$ cat src/rtl/sp_param.sv
// sp_param: single-cycle MIPS-like core, one instruction retired per valid cycle.
// Register file r[] is exposed by name; data memory is external and combinational.
module sp_param #(
    parameter int DATA_W  = 32,
    parameter int NREG    = 32,
    parameter int MEM_AW  = 12,
    parameter int R0_ZERO = 0
) (
    input  logic              clk,
    input  logic              rst_n,
    input  logic              in_valid,
    input  logic [31:0]       inst,
    output logic              out_valid,
    output logic [DATA_W-1:0] inst_addr,
    output logic              illegal,
    output logic              mem_wen,
    output logic [MEM_AW-1:0] mem_addr,
    output logic [DATA_W-1:0] mem_wdata,
    input  logic [DATA_W-1:0] mem_rdata
);
    localparam int RW = $clog2(NREG);

    logic [DATA_W-1:0] r [0:NREG-1];
    logic [DATA_W-1:0] r_pc;
    logic              r_out_valid;
    logic              r_illegal;

    logic [5:0]        w_op;
    logic [5:0]        w_func;
    logic [4:0]        w_shamt;
    logic [RW-1:0]     w_rs;
    logic [RW-1:0]     w_rt;
    logic [RW-1:0]     w_rd;
    logic [DATA_W-1:0] w_a;
    logic [DATA_W-1:0] w_b;
    logic [DATA_W-1:0] w_simm;
    logic [DATA_W-1:0] w_zimm;
    logic [DATA_W-1:0] w_lui;
    logic [DATA_W-1:0] w_pc4;
    logic [DATA_W-1:0] w_jmp;
    logic [DATA_W-1:0] w_next_pc;
    logic [DATA_W-1:0] w_wr_data;
    logic [RW-1:0]     w_wr_idx;
    logic              w_wr_en;
    logic              w_ill;

    assign w_op    = inst[31:26];
    assign w_func  = inst[5:0];
    assign w_shamt = inst[10:6];
    assign w_rs    = inst[21 +: RW];
    assign w_rt    = inst[16 +: RW];
    assign w_rd    = inst[11 +: RW];
    assign w_a     = r[w_rs];
    assign w_b     = r[w_rt];
    assign w_simm  = DATA_W'($signed(inst[15:0]));
    assign w_zimm  = DATA_W'(inst[15:0]);
    assign w_lui   = DATA_W'($signed({inst[15:0], 16'h0000}));
    assign w_pc4   = r_pc + DATA_W'(4);
    assign w_jmp   = {w_pc4[DATA_W-1:28], inst[25:0], 2'b00};

    assign out_valid = r_out_valid;
    assign illegal   = r_illegal;
    assign inst_addr = r_pc;
    assign mem_wen   = in_valid && (w_op == 6'd6);
    assign mem_addr  = MEM_AW'(w_a + w_simm);
    assign mem_wdata = w_b;

    always_comb begin
        w_next_pc = w_pc4;
        w_wr_en   = 1'b0;
        w_wr_idx  = w_rt;
        w_wr_data = '0;
        w_ill     = 1'b0;
        case (w_op)
            6'd0: begin
                w_wr_idx = w_rd;
                w_wr_en  = 1'b1;
                case (w_func)
                    6'd0: w_wr_data = w_a & w_b;
                    6'd1: w_wr_data = w_a | w_b;
                    6'd2: w_wr_data = w_a + w_b;
                    6'd3: w_wr_data = w_a - w_b;
                    6'd4: w_wr_data = DATA_W'($signed(w_a) < $signed(w_b));
                    6'd5: w_wr_data = w_a << w_shamt;
                    6'd6: w_wr_data = ~(w_a | w_b);
                    6'd7: begin
                        w_wr_en   = 1'b0;
                        w_next_pc = w_a;
                    end
                    6'd8: w_wr_data = w_a >> w_shamt;
                    6'd9: w_wr_data = $signed(w_a) >>> w_shamt;
                    default: begin
                        w_wr_en = 1'b0;
                        w_ill   = 1'b1;
                    end
                endcase
            end
            6'd1: begin w_wr_en = 1'b1; w_wr_data = w_a & w_zimm; end
            6'd2: begin w_wr_en = 1'b1; w_wr_data = w_a | w_zimm; end
            6'd3: begin w_wr_en = 1'b1; w_wr_data = w_a + w_simm; end
            6'd4: begin w_wr_en = 1'b1; w_wr_data = w_a - w_simm; end
            6'd5: begin w_wr_en = 1'b1; w_wr_data = mem_rdata; end
            6'd6: ;
            6'd7: w_next_pc = (w_a == w_b) ? w_pc4 + (w_simm << 2) : w_pc4;
            6'd8: w_next_pc = (w_a != w_b) ? w_pc4 + (w_simm << 2) : w_pc4;
            6'd9: begin w_wr_en = 1'b1; w_wr_data = w_lui; end
            6'd10: w_next_pc = w_jmp;
            6'd11: begin
                w_next_pc = w_jmp;
                w_wr_en   = 1'b1;
                w_wr_idx  = RW'(NREG - 1);
                w_wr_data = w_pc4;
            end
            default: w_ill = 1'b1;
        endcase
    end

    // Reset wins over an in-flight instruction: nothing commits at that edge.
    always_ff @(posedge clk or negedge rst_n) begin
        if (!rst_n) begin
            r_pc        <= '0;
            r_out_valid <= 1'b0;
            r_illegal   <= 1'b0;
            for (int i = 0; i < NREG; i++) r[i] <= '0;
        end else begin
            r_out_valid <= in_valid;
            r_illegal   <= in_valid && w_ill;
            if (in_valid) begin
                r_pc <= w_next_pc;
                if (w_wr_en && !(R0_ZERO != 0 && w_wr_idx == '0)) r[w_wr_idx] <= w_wr_data;
            end
        end
    end
endmodule

$ cat config.mk
export PLATFORM = ihp-sg13g2
export DESIGN_NAME = sp_param
export DESIGN_NICKNAME = d
export VERILOG_FILES = /design/src/rtl/sp_param.sv
export SDC_FILE = /design/constraint.sdc
export NUM_CORES = 2
export LEC_CHECK = 0
export ABC_AREA = 1
export BUFFER_PORTS_ARGS = -buffer_cell sg13g2_buf_2
export CORE_MARGIN = 18
export CORE_UTILIZATION = 30
export DETAILED_ROUTE_END_ITERATION = 16
export PLACE_DENSITY_LB_ADDON = 0.05
export SLEW_MARGIN = 20
export SYNTH_ARGS = -nofsm -noshare
export SYNTH_HDL_FRONTEND = slang
export SYNTH_SLANG_ARGS = --single-unit
$ cat constraint.sdc
create_clock -name clk -period 8.5 [get_ports clk]
set_input_delay 0.85 -clock clk [delete_from_list [all_inputs] [get_ports clk]]
set_output_delay 0.85 -clock clk [all_outputs]
set_load 0.1 [all_outputs]
==> results.toml <==
[yosys]
yosys_warnings = 1
syn_area_mm2 = 0.151
synthDistinctLibCells = 38
synth_top_area_cell = "dfrbpq_1"
syn_inst = 10675
syn_area_per_cell_um2 = 14.1
synth-seq-cells = 1058
synthTopCellsByArea = "dfrbpq_1 (34%), o21ai_1 (11%), nand2_1 (9.0%)"
yosysSeqAreaShare = 0.343
synth_ff_type = "dfrbpq_1"
netlist_top_cells_count = "nand2_1 (1866), o21ai_1 (1756), a21oi_1 (1260), dfrbpq_1 (1058), inv_1 (895)"
syn-num-nets = 10742
synth.top_cell.area_share = 0.343
synth_most_common_cell = "nand2_1"

[floorplan]
die_area_mm2 = 0.556
core.rowCount = 187
io_pins = 146
core-area_mm2 = 0.501
start_util = 0.301
tap_cells = 0
chipWidth_um = 745
fp.dieH_um = 745

[clock_network]
insertion_delay_ns = 0.47
cts_max_path_buffers = 4
tritoncts = "built"
cts_hold_buf = 0
htree_levels = 5
cts_resized = 0
cts_inserted_buffers = 182
clk_pin_slew_ns = 0.03
cts_sinks = 1058
cts_setup_buffers = 0
root_buffer = "buf_16"

[sta]
period_share = 0.752
clock_skew_ns = 0.0311
max_freq_mhz = 156
setup_tns_ns = 0
worst_pin_slew_ns = 1.34
period_minus_slack_ns = 6.39
hold_viol = 0
relSlewSlack = 0.464
rsz0062_at_grt = "false"
final_max_slew_viol_count = 0
drv_fanout = 3
setup_violations = 0

[worst_setup_path]
critPathSlowestCell = "nand4_1"
startpoint_type = "input port"
crit_family = "buffers and inverters"
path_class = "input port to flip-flop"
cpMostUsedCell = "buf_1"
slowest_delay_ns = 0.76
crit_path_max_fanout = 8
r2r_setup_slack_ns = 3.56
cp-end-kind = "flip-flop"
cp_data_arrival_time_ns = 6.73
worstPathRequired_ns = 8.83
crit_buf_inv = 13

[power_and_ir_drop]
p_switching_mw = 3.72
p_int_mw = 10.7
switching_share = 0.257
power_frac_comb = 0.170
power_frac_clock = 0.350
max-vdd-ir-drop_uv = 7480
power_leakage_nw = 22600
seq_power_share = 0.480
p_per_area_mw_per_mm2 = 97.8

[global_routing]
grt_pass1_wl_mm = 724
grt_pass1_vias = 76992
antenna_found_initial = 9
grtUsageTotal = 0.119
grt_overflow = 0
grt_max_degree = 17

[cells_and_area]
final_util = 0.295
final_area_mm2 = 0.148
area_growth_pct = -2.20
nets = 11449
drive_gt1_frac = 0.0869

[route]
drt_pre_antenna_iters = 5
drt-total-wl_mm = 534
routed-via-count = 78582
drc_errors = 0
postRouteAntennaNets = 0
drt_iter0_drc = 5811
viasPerCell = 6.90
wl_per_cell_um = 46.8

[run_status]
outcome = "finished with violations"
violations = "max-fanout violations"

[place]
port_buffers = 145
dp_hpwl_mm = 423
placed_area_mm2 = 0.139
gp_congestion = 0.530

[job]
drv_cap = 0

[worst_hold_path]
min_path_type = "flip-flop to flip-flop"
## path summary, 6_finish.rpt
| kind | from | end | depth (start not counted) |
|---|---|---|---|
| max in group asynchronous | rst_n | r[171]$_DFFE_PN0P_ | 9 |
| hold / removal | r[123]$_DFFE_PN0P_ | r[123]$_DFFE_PN0P_ | 2 |
| setup / recovery | inst[23] | r[279]$_DFFE_PN0P_ | 37 |
| min in group asynchronous | rst_n | r[571]$_DFFE_PN0P_ | 1 |
| setup reg to reg | r[354]$_DFFE_PN0P_ | r[279]$_DFFE_PN0P_ | 37 |
| hold reg to reg | r[123]$_DFFE_PN0P_ | r[123]$_DFFE_PN0P_ | 2 |
## cell type report
| cell class | count | area, um2 |
|---|---|---|
| antenna | 7 | 38.1 |
| clock buffer | 188 | 8530 |
| clock inverter | 1 | 5.44 |
| timing repair buffer | 1522 | 11400 |
| sequential | 1058 | 51800 |
| multi-input combinational | 7576 | 69700 |
| inverter | 1042 | 6200 |
| fill | 34603 | 353000 |
## cell families after synthesis
group           Yosys count  share of synthesized area
buf+inv                2041                      0.195
compound gates         3304                      0.205
xor+xnor                 81                    0.00779
simple gates           3917                      0.216
flops                  1058                      0.343
mux                     274                     0.0329
## metrics by stage
step	total power, mW	setup WS [ns]	std cells	hold WS [ns]
3_5_place_dp	9.43	1.54	11198	0.284
5_1_grt	14.9	1.68	11392	0.306
6_report	14.4	2.11	11394	0.291
2_1_floorplan	8.91	3.75	10675	0.270
3_3_place_gp	9.44	1.56	11198	0.283
4_1_cts	14.4	2.20	11387	0.293
## worst register-to-register path: cells and delay by family, from the launching register on
| family | cells | stage delay [ns] |
|---|---|---|
| buffers and inverters | 2 | 0.39 |
| AND/OR/NAND/NOR | 28 | 3.19 |
| XOR/XNOR | 1 | 0.23 |
| flip-flops | 1 | 0.16 |
| multiplexers | 1 | 0.15 |
| AO/OA/AOI/OAI | 5 | 0.69 |
## layer usage
| layer | routed length [um] | GRT usage | vias up |
|---|---|---|---|
| Metal5 | 389 | 0.000126 | - |
| Metal4 | 22800 | 0.00469 | 34 |
| Metal3 | 254000 | 0.207 | 2485 |
| Metal2 | 256000 | 0.272 | 38354 |
| Metal1 | - | - | 37709 |
## power groups by stage
| stage | logic [mW] | clock network [mW] | registers [mW] |
|---|---|---|---|
| after floorplan | 1.81 | 0 | 7.09 |
| after global placement | 2.46 | 0 | 6.98 |
| after detailed placement | 2.45 | 0 | 6.98 |
| after CTS | 2.46 | 5.06 | 6.93 |
| after global routing | 2.70 | 5.27 | 6.95 |
| final | 2.46 | 5.05 | 6.93 |
## flip-flops by register name, summed over array words and instances, names as in the netlist
name       flops
inst_addr     32
r           1024
illegal        1
out_valid      1
## cells in the final DEF (no fill, tap or decap), types with 124 or more instances in the layout
master / synthesis / final
nand2_1: 1866 / 1866
o21ai_1: 1756 / 1756
inv_1: 895 / 896
a21oi_1: 1260 / 1260
a22oi_1: 124 / 124
nand2_2: 399 / 399
mux2_1: 274 / 274
dfrbpq_1: 1058 / 1058
buf_16: 297 / 188
buf_1: 211 / 1347
nor2_1: 469 / 469
buf_2: 138 / 174
nand3_1: 755 / 755
Note: power is estimated with default switching activity, not from simulation.
